File: config.mk
export PLATFORM = ihp-sg13g2
export DESIGN_NAME = pixel_fb_writer_flat
export DESIGN_NICKNAME = d
export VERILOG_FILES = /design/src/rtl/pixel_fb_writer_if.sv /design/src/rtl/pixel_fb_writer.sv /design/src/flat_wrapper.sv
export SDC_FILE = /design/constraint.sdc
export NUM_CORES = 1
export LEC_CHECK = 0
export ABC_CLOCK_PERIOD_IN_PS = 3200
export BUFFER_PORTS_ARGS = -buffer_cell sg13g2_buf_2
export CAP_MARGIN = 40
export CORE_UTILIZATION = 53
export DETAILED_ROUTE_END_ITERATION = 7
export PLACE_DENSITY_LB_ADDON = 0.08
export SLEW_MARGIN = 30
export SYNTH_ARGS = -nofsm -noshare
export SYNTH_HDL_FRONTEND = slang
export SYNTH_SLANG_ARGS = --single-unit
export TNS_END_PERCENT = 20
File: constraint.sdc
create_clock -name clk -period 3.2 [get_ports clk]
set_input_delay 0.16 -clock clk [delete_from_list [all_inputs] [get_ports clk]]
set_output_delay 0.16 -clock clk [all_outputs]
set_load 0.01 [all_outputs]
File: src/rtl/pixel_fb_writer_if.sv
// Pixel stream in, framebuffer write port out: the handshake bundle of pixel_fb_writer.
// The slave modport is the writer's view; the master modport drives pixels and accepts writes.
interface pixel_fb_writer_if #(
  parameter int unsigned ADDR_W  = 19,
  parameter int unsigned COLOR_W = 8
);
  logic               pix_valid;
  logic               pix_ready;
  logic [9:0]         pix_x;
  logic [9:0]         pix_y;
  logic [COLOR_W-1:0] pix_color;
  logic               pix_last;
  logic               fb_we;
  logic [ADDR_W-1:0]  fb_addr;
  logic [COLOR_W-1:0] fb_data;
  logic               fb_ready;

  modport slave (
    input  pix_valid, pix_x, pix_y, pix_color, pix_last, fb_ready,
    output pix_ready, fb_we, fb_addr, fb_data
  );

  modport master (
    output pix_valid, pix_x, pix_y, pix_color, pix_last, fb_ready,
    input  pix_ready, fb_we, fb_addr, fb_data
  );
endinterface

File: src/rtl/pixel_fb_writer.sv
// Buffers rasterised pixels in a small FIFO, clips off-screen ones, and issues one
// framebuffer write per visible pixel with a hold-until-ready write handshake.
module pixel_fb_writer #(
  parameter int unsigned H_RES      = 640,
  parameter int unsigned V_RES      = 480,
  parameter int unsigned FIFO_DEPTH = 8,
  parameter int unsigned ADDR_W     = 19,
  parameter int unsigned COLOR_W    = 8
) (
  input  logic                    clk,
  input  logic                    reset,
  pixel_fb_writer_if.slave        bus,
  output logic [15:0]             clipped_cnt,
  output logic                    busy,
  output logic                    prim_done
);
  localparam int unsigned PTR_W = (FIFO_DEPTH > 1) ? $clog2(FIFO_DEPTH) : 1;
  localparam int unsigned CNT_W = PTR_W + 1;
  localparam int unsigned ENT_W = 10 + 10 + COLOR_W + 1;

  typedef enum logic [1:0] {S_IDLE, S_CALC, S_WRITE} state_t;

  state_t             r_state, w_state_nxt;
  logic [PTR_W-1:0]   r_wr_ptr, r_rd_ptr;
  logic [CNT_W-1:0]   r_count, w_count_nxt;
  logic [ENT_W-1:0]   r_mem [FIFO_DEPTH];
  logic [ENT_W-1:0]   w_head;
  logic               w_ready, w_push, w_pop;

  logic [9:0]         r_stg_x, r_stg_y;
  logic [COLOR_W-1:0] r_stg_color;
  logic               r_stg_last;

  logic               r_fb_we, w_fb_we_nxt;
  logic [ADDR_W-1:0]  r_fb_addr, w_fb_addr_nxt;
  logic [COLOR_W-1:0] r_fb_data, w_fb_data_nxt;
  logic [15:0]        r_clipped_cnt, w_clipped_nxt;
  logic               r_prim_done, w_prim_nxt;
  logic               r_busy, w_busy_nxt;

  logic [31:0]        w_addr_full;
  logic               w_off_screen;

  // Readiness looks only at the registered count, so a same-cycle pop never frees a slot.
  assign w_ready = (r_count < CNT_W'(FIFO_DEPTH));
  assign w_push  = bus.pix_valid && w_ready;
  assign w_pop   = (r_state == S_IDLE) && (r_count != '0);
  assign w_head  = r_mem[r_rd_ptr];

  always_comb begin
    w_count_nxt = r_count;
    if (w_push && !w_pop) begin
      w_count_nxt = r_count + CNT_W'(1);
    end else if (!w_push && w_pop) begin
      w_count_nxt = r_count - CNT_W'(1);
    end
  end

  always_ff @(posedge clk) begin
    if (w_push) begin
      r_mem[r_wr_ptr] <= {bus.pix_x, bus.pix_y, bus.pix_color, bus.pix_last};
    end
  end

  always_ff @(posedge clk or negedge reset) begin
    if (!reset) begin
      r_wr_ptr <= '0;
      r_rd_ptr <= '0;
      r_count  <= '0;
    end else begin
      if (w_push) r_wr_ptr <= r_wr_ptr + PTR_W'(1);
      if (w_pop)  r_rd_ptr <= r_rd_ptr + PTR_W'(1);
      r_count <= w_count_nxt;
    end
  end

  // Stage registers hold the pixel under evaluation/write.
  always_ff @(posedge clk or negedge reset) begin
    if (!reset) begin
      r_stg_x     <= '0;
      r_stg_y     <= '0;
      r_stg_color <= '0;
      r_stg_last  <= 1'b0;
    end else if (w_pop) begin
      {r_stg_x, r_stg_y, r_stg_color, r_stg_last} <= w_head;
    end
  end

  assign w_addr_full  = (32'(r_stg_y) * 32'(H_RES)) + 32'(r_stg_x);
  assign w_off_screen = (32'(r_stg_x) >= H_RES) || (32'(r_stg_y) >= V_RES);

  always_comb begin
    w_state_nxt   = r_state;
    w_fb_we_nxt   = r_fb_we;
    w_fb_addr_nxt = r_fb_addr;
    w_fb_data_nxt = r_fb_data;
    w_clipped_nxt = r_clipped_cnt;
    w_prim_nxt    = 1'b0;
    case (r_state)
      S_IDLE: begin
        if (r_count != '0) w_state_nxt = S_CALC;
      end
      S_CALC: begin
        if (w_off_screen) begin
          if (r_clipped_cnt != 16'hFFFF) w_clipped_nxt = r_clipped_cnt + 16'd1;
          w_prim_nxt  = r_stg_last;
          w_state_nxt = S_IDLE;
        end else begin
          w_fb_we_nxt   = 1'b1;
          w_fb_addr_nxt = ADDR_W'(w_addr_full);
          w_fb_data_nxt = r_stg_color;
          w_state_nxt   = S_WRITE;
        end
      end
      S_WRITE: begin
        if (bus.fb_ready) begin
          w_fb_we_nxt = 1'b0;
          w_prim_nxt  = r_stg_last;
          w_state_nxt = S_IDLE;
        end
      end
      default: w_state_nxt = S_IDLE;
    endcase
    w_busy_nxt = (w_count_nxt != '0) || (w_state_nxt != S_IDLE);
  end

  always_ff @(posedge clk or negedge reset) begin
    if (!reset) begin
      r_state       <= S_IDLE;
      r_fb_we       <= 1'b0;
      r_fb_addr     <= '0;
      r_fb_data     <= '0;
      r_clipped_cnt <= '0;
      r_prim_done   <= 1'b0;
      r_busy        <= 1'b0;
    end else begin
      r_state       <= w_state_nxt;
      r_fb_we       <= w_fb_we_nxt;
      r_fb_addr     <= w_fb_addr_nxt;
      r_fb_data     <= w_fb_data_nxt;
      r_clipped_cnt <= w_clipped_nxt;
      r_prim_done   <= w_prim_nxt;
      r_busy        <= w_busy_nxt;
    end
  end

  assign bus.pix_ready = w_ready;
  assign bus.fb_we     = r_fb_we;
  assign bus.fb_addr   = r_fb_addr;
  assign bus.fb_data   = r_fb_data;
  assign clipped_cnt   = r_clipped_cnt;
  assign busy          = r_busy;
  assign prim_done     = r_prim_done;
endmodule

File: src/flat_wrapper.sv
// flat-port wrapper written by rule: the top's interface ports become plain ports
module pixel_fb_writer_flat 
#(
  parameter int unsigned H_RES      = 640,
  parameter int unsigned V_RES      = 480,
  parameter int unsigned FIFO_DEPTH = 8,
  parameter int unsigned ADDR_W     = 19,
  parameter int unsigned COLOR_W    = 8
)
  (clk, reset, clipped_cnt, busy, prim_done, bus_pix_valid, bus_pix_x, bus_pix_y, bus_pix_color, bus_pix_last, bus_fb_ready, bus_pix_ready, bus_fb_we, bus_fb_addr, bus_fb_data);
  pixel_fb_writer_if #(.ADDR_W(ADDR_W), .COLOR_W(COLOR_W)) bus_i ();
  input  logic clk;
  input  logic reset;
  output logic [15:0] clipped_cnt;
  output logic busy;
  output logic prim_done;
  input wire logic [$bits(bus_i.pix_valid)-1:0] bus_pix_valid;
  input wire logic [$bits(bus_i.pix_x)-1:0] bus_pix_x;
  input wire logic [$bits(bus_i.pix_y)-1:0] bus_pix_y;
  input wire logic [$bits(bus_i.pix_color)-1:0] bus_pix_color;
  input wire logic [$bits(bus_i.pix_last)-1:0] bus_pix_last;
  input wire logic [$bits(bus_i.fb_ready)-1:0] bus_fb_ready;
  output wire logic [$bits(bus_i.pix_ready)-1:0] bus_pix_ready;
  output wire logic [$bits(bus_i.fb_we)-1:0] bus_fb_we;
  output wire logic [$bits(bus_i.fb_addr)-1:0] bus_fb_addr;
  output wire logic [$bits(bus_i.fb_data)-1:0] bus_fb_data;
  assign bus_i.pix_valid = bus_pix_valid;
  assign bus_i.pix_x = bus_pix_x;
  assign bus_i.pix_y = bus_pix_y;
  assign bus_i.pix_color = bus_pix_color;
  assign bus_i.pix_last = bus_pix_last;
  assign bus_i.fb_ready = bus_fb_ready;
  assign bus_pix_ready = bus_i.pix_ready;
  assign bus_fb_we = bus_i.fb_we;
  assign bus_fb_addr = bus_i.fb_addr;
  assign bus_fb_data = bus_i.fb_data;
  pixel_fb_writer #(.H_RES(H_RES), .V_RES(V_RES), .FIFO_DEPTH(FIFO_DEPTH), .ADDR_W(ADDR_W), .COLOR_W(COLOR_W)) u_core (.clk(clk), .reset(reset), .bus(bus_i), .clipped_cnt(clipped_cnt), .busy(busy), .prim_done(prim_done));
endmodule
==> out/metrics.cfg, run 1 <==
[yosys]
synthFlopType = dfrbpq_1
synth_warnings = 1
yosys.area.top_type_share = 0.578
synth_largest_area_cell = dfrbpq_1
synth_commonest_cells = dfrbpq_1 (319), mux2_1 (253), buf_1 (89)
synth_area_leaders = dfrbpq_1 (58%), mux2_1 (17%), mux4_1 (8.2%)
synthCells = 1123
netlist_area_um2 = 27000
synth.distinct_cells = 33
avgSynthCellArea_um2 = 24.1
ys_seq_elements = 319
synth.most_common_cell = dfrbpq_1
synth_seq_area_share = 0.578

[finish]
antenna_cells = 0
area_growth_pct = 15.5
layout-drive-gt1-share = 0.0939
fin_cells = 1470
utilization = 0.621
nets = 1504

[timing]
skew_ps = 6.16
hold_ws_ps = 53.4
hold_viol = 0
setup-tns-final_ps = 0
fanout_violations = 0
max_freq_mhz = 454
period_needed_ps = 2200
fin_crit_sh = 0.688
slew_headroom = 0.609
rsz0062_at_grt = no
worst_slew_pin_slew_ps = 982
setup_viol = 0
slew_viol_final = 0

[power]
power_switching_mw = 3.49
peakVddDrop_mv = 6.48
clock_power_share = 0.199
intPower_mw = 12.3
powerDensity_nw_per_um2 = 504
power_mw = 15.8
p_seq_frac = 0.541
p_sw_frac = 0.221
leakage_nw = 1410
combPwrFrac = 0.260

[global_route]
grt_antenna_before_repair = 0
grt_remaining_overflow = 0
grt_max_degree = 9
grt_pass1_wl_mm = 67.3
track_usage = 0.0832
grt_pass1_vias = 9612

[clock_tree]
htreeDepth = 3
post-cts-setup-buffers = 0
cts.repair.resized = 0
path_clk_slew_ps = 30
clockBufferDepth = 3
cts_tree = done
cts_buffers = 49
cts_sinks = 319
clk_latency_ps = 310
cts_hold_buffers = 0
cts_root_buffer = buf_8

[run_status]
outcome = finished clean

[setup_path]
cp_max_fo = 8
path_class = register to register
arrival_ps = 2380
cp-start-kind = register
crit_slowest_cell = nor3_1
cpPeakStageDelay_ps = 780
worstPathCellList = nor2b_1, nand2_1, nor3_1, buf_1, mux2_1
worstSetupEndpointType = register
required_ps = 3380

[floorplan]
die_h_um = 261
die_w_um = 261
start_util = 0.537
core_um2 = 50300
pin_count = 80
num_rows = 59
nWellTaps = 0
dieArea_um2 = 68100

[placement]
place_hpwl_mm = 31.9
numPlacedInstances = 1420
gp_congestion = 0.469
io_buffers = 79

[routing]
drt-total-wl_mm = 42.8
vias = 8725
drtIter0Drc = 357
remaining_drc_errors = 0
dr.pass1.iters = 4
avgViaCountPerCell = 5.94
antenna_left = 0
wire_per_inst_um = 29.1

[hold_path]
worstHoldPathType = input port to asynchronous set/reset pin

[run]
drv_cap = 0

[worst max-delay path: cells and delay by family, from the launching register on]
family / cells / cell delay [ps]
DFF: 1 / 220
and+or+nand+nor: 3 / 1260
buffers and inverters: 1 / 380
muxes: 1 / 220
[registers in the layout (all words and copies together) (netlist names)]
signal,cells
u_core.r_mem,232
u_core.bus.fb_addr,19
u_core.clipped_cnt,16
u_core.r_stg_x,10
u_core.r_stg_y,10
u_core.bus.fb_data,8
u_core.r_stg_color,8
u_core.r_count,4
u_core.r_rd_ptr,3
u_core.r_wr_ptr,3
u_core.r_state,2
u_core.bus.fb_we,1
u_core.busy,1
u_core.prim_done,1
u_core.r_stg_last,1
[per-stage QoR]
| step | setup slack, ps | instance area, µm² |
|---|---|---|
| floorplan | 1650 | 28700 |
| global placement | 966 | 29200 |
| detailed placement | 986 | 29200 |
| CTS | 1000 | 31200 |
| global route | 839 | 31200 |
| finish | 997 | 31200 |
[worst paths after layout]
path                       depth (start not counted)                    from                endpoint  slack, ps
setup / recovery                                   5       u_core.r_count[3]     u_core.r_mem[5][18]       1000
hold / removal                                     1                   reset   u_core.clipped_cnt[5]         50
setup reg to reg                                   5       u_core.r_count[3]     u_core.r_mem[5][18]       1000
hold reg to reg                                    2  u_core.bus.fb_addr[15]  u_core.bus.fb_addr[15]        280
max in group asynchronous                          4                   reset   u_core.r_stg_color[4]       2280
min in group clk                                   3            bus_fb_ready        u_core.prim_done         60
[cells by family (layout without fill, tap and decap cells)]
group	count (synthesis)	in the layout	share of synthesized area
AO/OA/AOI/OAI	121	121	0.0425
flip-flops	319	319	0.578
AND/OR/NAND/NOR	198	198	0.0635
multiplexers	311	311	0.252
buffers and inverters	125	241	0.0384
other	1	232	0.000268
XOR/XNOR	48	48	0.0258
[power by group through the flow]
stage	registers, mW	clock network, mW	logic [mW]
floorplan	8.31	0	3.43
global placement	8.56	0	4.05
detailed placement	8.59	0	4.11
CTS	8.55	3.16	4.14
global route	8.69	3.30	4.50
finish	8.53	3.13	4.10
[layout make-up]
type | count | area [µm²]
Fill cell | 2325 | 19100
Tie cell | 232 | 1680
Multi-Input combinational cell | 678 | 10400
Clock buffer | 49 | 2030
Inverter | 9 | 49.0
Sequential cell | 319 | 15600
Clock inverter | 1 | 5.44
Timing Repair Buffer | 182 | 1480
[per-layer routing]
| metal | up-vias | routed length (µm) | track usage |
|---|---|---|---|
| Metal1 | 4754 | - | - |
| Metal2 | 3905 | 22300 | 0.196 |
| Metal3 | 64 | 20000 | 0.142 |
| Metal4 | 2 | 513 | 0 |
| Metal5 | - | 9 | 0 |
[cell usage in the layout, fill, tap and decap left out, types with 4 or more instances in the layout]
| master | instances |
|---|---|
| tiehi | 232 |
| nand3b_1 | 5 |
| a21oi_1 | 65 |
| buf_8 | 9 |
| buf_2 | 85 |
| nand4_1 | 7 |
| buf_16 | 40 |
| nor2b_1 | 39 |
| nor3_1 | 10 |
| and2_1 | 9 |
| nor4_1 | 5 |
| xnor2_1 | 33 |
| mux4_1 | 58 |
| mux2_1 | 253 |
| or2_1 | 5 |
| nor2_1 | 44 |
| nand2b_1 | 8 |
| dfrbpq_1 | 319 |
| a221oi_1 | 4 |
| and3_1 | 5 |
| nand3_1 | 16 |
| nand2_1 | 41 |
| buf_1 | 97 |
| a21o_1 | 4 |
| o21ai_1 | 43 |
| xor2_1 | 15 |
| inv_1 | 10 |
Note: power is estimated with default switching activity, not from simulation.
==> run 2: changes to the inputs <==
--- a/config.mk
+++ b/config.mk
@@ -5,7 +5,7 @@
 export SDC_FILE = /design/constraint.sdc
 export NUM_CORES = 1
 export LEC_CHECK = 0
-export ABC_CLOCK_PERIOD_IN_PS = 3200
+export ABC_CLOCK_PERIOD_IN_PS = 1980
 export BUFFER_PORTS_ARGS = -buffer_cell sg13g2_buf_2
 export CAP_MARGIN = 40
 export CORE_UTILIZATION = 53
==> constraint.sdc (replaced) <==
create_clock -name clk -period 1.98 [get_ports clk]
set_input_delay 0.099 -clock clk [delete_from_list [all_inputs] [get_ports clk]]
set_output_delay 0.099 -clock clk [all_outputs]
set_load 0.01 [all_outputs]
==> run 2 against run 1 <==
  * Clock-buffer cell count unchanged
  * Fmax up 20%
  * Worst setup slack worse by 860 ps
  * Sequential power up 62%
  * Die area unchanged
  * Global-route usage down 0.055 points
  * Clock skew up 3.7 ps
  * Largest power group unchanged
  * Highest routed layer is now Metal4
  * Largest cell class unchanged
  * Clock power up 62%
  * Cell area up 0.71%
==> out/metrics.cfg, run 2 (synthesis results as in run 1) <==
[run_status]
outcome = finished clean

[placement]
place_hpwl_mm = 31.9  ; +0.20%
io_buffers = 79  ; unchanged
numPlacedInstances = 1433  ; +0.92%
placed_area_um2 = 29400  ; +0.70%
gp_congestion = 0.476  ; +1.6%

[clock_tree]
cts.repair.resized = 0  ; unchanged
post-cts-setup-buffers = 0  ; unchanged
cts_root_buffer = buf_8
clk_latency_ps = 310  ; about the same
cts_sinks = 319  ; unchanged
cts_tree = done
cts_hold_buffers = 1  ; +1
cts_buffers = 49  ; unchanged
clockBufferDepth = 3  ; unchanged
path_clk_slew_ps = 30  ; about the same
htreeDepth = 3  ; unchanged

[finish]
mostFrequentLayoutCell = dfrbpq_1
n_fill_cell = 2374  ; +2.1%
nets = 1518  ; +0.93%
area_growth_pct = 16.3
layout_common_cells = dfrbpq_1 (319), mux2_1 (253), tiehi (232)
fin_cells = 1484  ; +0.95%
seq_area_um2 = 15600  ; unchanged
top_register = u_core.r_mem
layout-drive-gt1-share = 0.108  ; +0.0146
largest_reg_flops = 232  ; unchanged
antenna_cells = 0  ; unchanged
multiInputGateArea_um2 = 10400  ; unchanged
fin_area_um2 = 31500  ; +0.71%
utilization = 0.625  ; +0.00440

[routing]
drtIter0Drc = 261  ; -27%
antenna_left = 0  ; unchanged
avgViaCountPerCell = 5.95  ; +0.23%
wire_per_inst_um = 28.8  ; -1.3%
remaining_drc_errors = 0  ; unchanged
dr.pass1.iters = 6  ; +2
vias = 8828  ; +1.2%
drt-total-wl_mm = 42.7  ; -0.33%

[setup_path]
reg2reg_slack_ps = 140  ; -860 ps
worstSetupEndpointType = register
worst-r2r-cell-count = 9  ; +4
arrival_ps = 2020  ; -360 ps
path_class = register to register
required_ps = 2160  ; -1220 ps
cp-start-kind = register
r2r_start = u_core.r_stg_y[4]
cp_max_fo = 7  ; -1
worstReg2RegEnd = u_core.bus.fb_addr[16]

[timing]
slew_viol_final = 0  ; unchanged
skew_ps = 9.83  ; +3.67 ps
slew_headroom = 0.782  ; +0.174
fanout_violations = 0  ; unchanged
period_needed_ps = 1840  ; -362 ps
fin_crit_sh = 0.930  ; +0.241
max_freq_mhz = 543  ; +20%
worst_slew_pin_slew_ps = 546  ; -436 ps
hold_viol = 0  ; unchanged
rsz0062_at_grt = no
setup-tns-final_ps = 0  ; unchanged
setup_viol = 0  ; unchanged

[power]
leakage_nw = 1390  ; -1.7%
peakVddDrop_mv = 14.4  ; +120%
powerDensity_nw_per_um2 = 810  ; +61%

[global_route]
grt_max_degree = 9  ; unchanged
grt_antenna_before_repair = 0  ; unchanged
grt_pass1_vias = 9763  ; +1.6%
grt_remaining_overflow = 0  ; unchanged
track_usage = 0.0826  ; -0.000545
grt_pass1_wl_mm = 67.1  ; -0.28%

[floorplan]
num_rows = 59  ; unchanged
nWellTaps = 0  ; unchanged
die_w_um = 261  ; unchanged
dieArea_um2 = 68100  ; unchanged
die_h_um = 261  ; unchanged
core_um2 = 50300  ; unchanged
pin_count = 80  ; unchanged
start_util = 0.537  ; unchanged

[run]
drv_cap = 0  ; unchanged

[hold_path]
worstHoldPathType = input port to asynchronous set/reset pin

## run 2: power breakdown
part	switching, mW	internal, mW
registers	1.09	12.7
logic	2.73	3.92
clock network	1.80	3.26
total	5.61	19.9
## run 2: per-stage QoR
stage / hold WS (ps) / setup WS [ps] / power, mW
after detailed placement: 276 / 175 / 20.6
final: 31.8 / 139 / 25.5
after floorplan: 196 / 435 / 19.0
after global placement: 270 / 207 / 20.4
after CTS: 10.5 / 159 / 25.7
after global routing: 4.47 / 25.5 / 26.6
## run 2: area by class of cell
type,count,area share
Inverter,9,0.00156
Tie cell,232,0.0535
Multi-Input combinational cell,678,0.330
Clock buffer,49,0.0644
Sequential cell,319,0.497
Timing Repair Buffer,196,0.0539
Clock inverter,1,0.000173
## run 2: worst max path at each step
stage / start / endpoint / slack [ps] / depth (start not counted)
3_5_place_dp: u_core.r_stg_y[4] / u_core.bus.fb_addr[16] / 170 / 9
3_3_place_gp: u_core.r_stg_y[4] / u_core.bus.fb_addr[16] / 210 / 9
2_1_floorplan: u_core.r_stg_y[5] / u_core.bus.fb_addr[16] / 430 / 12
5_1_grt: u_core.r_stg_y[3] / u_core.bus.fb_addr[16] / 30 / 10
4_1_cts: u_core.r_stg_y[4] / u_core.bus.fb_addr[16] / 160 / 9
6_report: u_core.r_stg_y[4] / u_core.bus.fb_addr[16] / 140 / 9
## run 2: critical path, cell delays in order, from the launching register on
cell      delay, ps
dfrbpq_1        240
inv_1           100
a221oi_1        370
a21oi_2         100
o21ai_1         250
mux2_1          260
and3_1          120
or2_1           110
xnor2_1          90
o21ai_1          80
## run 2: metal layers
layer	wire length, µm	part of all wire	GRT usage	vias to the layer above
Metal5	0	0	0	-
Metal3	20200	0.47	0.142	62
Metal2	22200	0.52	0.193	4002
Metal1	-	-	-	4764
Metal4	245	0.0057	0	0
==> run 3: changes to the inputs <==
--- a/config.mk
+++ b/config.mk
@@ -8,7 +8,9 @@
 export ABC_CLOCK_PERIOD_IN_PS = 1980
 export BUFFER_PORTS_ARGS = -buffer_cell sg13g2_buf_2
 export CAP_MARGIN = 40
-export CORE_UTILIZATION = 53
+export CELL_PAD_IN_SITES_DETAIL_PLACEMENT = 1
+export CELL_PAD_IN_SITES_GLOBAL_PLACEMENT = 1
+export CORE_UTILIZATION = 47
 export DETAILED_ROUTE_END_ITERATION = 7
 export PLACE_DENSITY_LB_ADDON = 0.08
 export SLEW_MARGIN = 30
==> run 3 against run 2 <==
  * Sequential power about the same
  * Non-clock buffer count rose by 1
  * Clock-buffer cell count stayed put
  * Power increased by 0.53%
  * Final cell count barely moved
  * Critical path type unchanged
  * Largest cell class unchanged
  * Highest routed layer unchanged
==> out/metrics.cfg, run 3 (synthesis results as in run 1) <==
[run_status]
outcome = finished clean

[floorplan]
core_um2 = 57000  ; +13%
pin_count = 80  ; unchanged
dieArea_um2 = 75500  ; +11%
die_h_um = 275  ; +5.4%
start_util = 0.474  ; -0.0634
num_rows = 63  ; +6.8%
nWellTaps = 0  ; unchanged
die_w_um = 275  ; +5.4%

[timing]
hold_viol = 0  ; unchanged
setup_viol = 0  ; unchanged
worst_slew_pin_slew_ps = 385  ; -161 ps
slew_viol_final = 0  ; unchanged
max_freq_mhz = 550  ; +1.2%
fin_crit_sh = 0.919  ; -0.0108
period_needed_ps = 1820  ; -21.4 ps
rsz0062_at_grt = yes
slew_headroom = 0.847  ; +0.0642
fanout_violations = 0  ; unchanged
fin_ws_ps = 161  ; +21.4 ps
skew_ps = 11.1  ; +1.23 ps

[finish]
nets = 1519  ; +0.066%
n_fill_cell = 3326  ; +40%
largest_reg_flops = 232  ; unchanged
area_growth_pct = 16.3  ; about the same
fin_area_um2 = 31400  ; about the same
layout-drive-gt1-share = 0.110  ; +0.00195
antenna_cells = 0  ; unchanged
top_register = u_core.r_mem
mostFrequentLayoutCell = dfrbpq_1
layout_common_cells = dfrbpq_1 (319), mux2_1 (253), tiehi (232)

[clock_tree]
cts_buffers = 49  ; unchanged
cts_root_buffer = buf_8
cts_tree = done
cts_sinks = 319  ; unchanged
cts.repair.resized = 0  ; unchanged
clk_latency_ps = 310  ; about the same
path_clk_slew_ps = 20  ; about the same
clockBufferDepth = 3  ; unchanged
htreeDepth = 3  ; unchanged

[global_route]
grt_remaining_overflow = 0  ; unchanged
grt_pass1_vias = 10100  ; +3.9%
track_usage = 0.0795  ; -0.00308
grt_pass1_wl_mm = 71.7  ; +6.9%
grt_max_degree = 9  ; unchanged
grt_antenna_before_repair = 0  ; unchanged

[setup_path]
cpPeakStageDelay_ps = 260  ; -110 ps
reg2reg_slack_ps = 160  ; +20 ps
required_ps = 2160  ; about the same
worstReg2RegEnd = u_core.bus.fb_addr[16]
arrival_ps = 2000  ; -20 ps
crit_family = compound AO/OA/AOI/OAI gates
r2r_start = u_core.r_stg_y[2]
cp_max_fo = 8  ; +1
worst-r2r-cell-count = 10  ; +1
worstSetupEndpointType = register
cp_num_cells = 10  ; +1
path_class = register to register
cp-start-kind = register
timing.critical_path.buf_inv = 1  ; unchanged
crit_slowest_cell = o21ai_1
worstPathCellList = buf_1, nand2_1, nor2_1, a22oi_1, o21ai_1, mux2_1, and3_1, or2_1, xnor2_1, o21ai_1
cpMostUsedCell = o21ai_1

[placement]
io_buffers = 79  ; unchanged
gp_congestion = 0.482  ; +1.3%
place_hpwl_mm = 33.9  ; +6.3%
placed_area_um2 = 29400  ; -0.11%
dp_worst_setup_slack_ps = 130  ; -45.4 ps

[power]
powerDensity_nw_per_um2 = 815  ; +0.58%
peakVddDrop_mv = 7.49  ; -48%
leakage_nw = 1690  ; +22%

[routing]
avgViaCountPerCell = 5.93  ; -0.28%
remaining_drc_errors = 0  ; unchanged
drt-total-wl_mm = 45.7  ; +7.1%
drtIter0Drc = 255  ; -2.3%
dr.pass1.iters = 4  ; -2
antenna_left = 0  ; unchanged
wire_per_inst_um = 30.8  ; +7.0%
vias = 8809  ; -0.22%

[hold_path]
worstHoldPathType = input port to asynchronous set/reset pin

[run]
drv_cap = 0  ; unchanged

==> run 3: layout make-up <==
| cell class | instances | area (µm²) | area share |
|---|---|---|---|
| multi-input cells | 678 | 10400 | 0.330 |
| inverters | 9 | 49.0 | 0.00156 |
| tie cells | 232 | 1680 | 0.0536 |
| repair buffers | 197 | 1680 | 0.0534 |
| clock buffers | 49 | 2030 | 0.0645 |
| flip-flops and latches | 319 | 15600 | 0.497 |
| clock inverters | 1 | 5.44 | 0.000173 |
==> run 3: worst max-delay path by stage <==
stage	from	slack [ps]	endpoint
3_5_place_dp	u_core.r_stg_y[4]	130	u_core.bus.fb_addr[16]
5_1_grt	u_core.r_stg_y[1]	-10	u_core.bus.fb_addr[18]
6_report	u_core.r_stg_y[2]	160	u_core.bus.fb_addr[16]
2_1_floorplan	u_core.r_stg_y[5]	430	u_core.bus.fb_addr[16]
3_3_place_gp	u_core.r_stg_y[4]	190	u_core.bus.fb_addr[16]
4_1_cts	u_core.r_stg_y[4]	110	u_core.bus.fb_addr[16]
==> run 3: repair_timing <==
item                                   in CTS  in global routing
endpoints found under the hold margin       1                  0
setup endpoints to repair                   0                  3
setup buffers                               0                  2
hold buffers                                1                  0
==> run 3: stage by stage <==
stage	setup TNS, ps	hold slack [ps]	std cells	utilization	power (mW)
3_5_place_dp	0	276	1432	0.515	20.7
3_3_place_gp	0	271	1432	0.515	20.5
4_1_cts	0	11.4	1483	0.551	25.8
6_report	0	36.5	1485	0.551	25.6
5_1_grt	-19.0	8.15	1485	0.551	26.9
2_1_floorplan	0	196	1354	-	19.0
==> run 3: layer usage <==
metal   up-vias  wire length (µm)  GRT usage  share of wire
Metal2     4016             25200      0.196           0.55
Metal4        0               152          0         0.0033
Metal3       10             20400      0.129           0.45
Metal1     4783                 -          -              -
Metal5        -                 0          0              0
==> run 3: power breakdown <==
group	total, mW	internal, mW	switching, mW
registers	13.8	12.7	1.08
logic	6.77	3.94	2.84
clock network	5.08	3.26	1.82
total	25.6	19.9	5.73
==> run 3: worst reg2reg max path, stage delays in order (launching register included) <==
cell and delay [ps]:
dfrbpq_1 230, buf_1 210, nand2_1 130, nor2_1 80, a22oi_1 120, o21ai_1 260
mux2_1 260, and3_1 120, or2_1 110, xnor2_1 90, o21ai_1 80
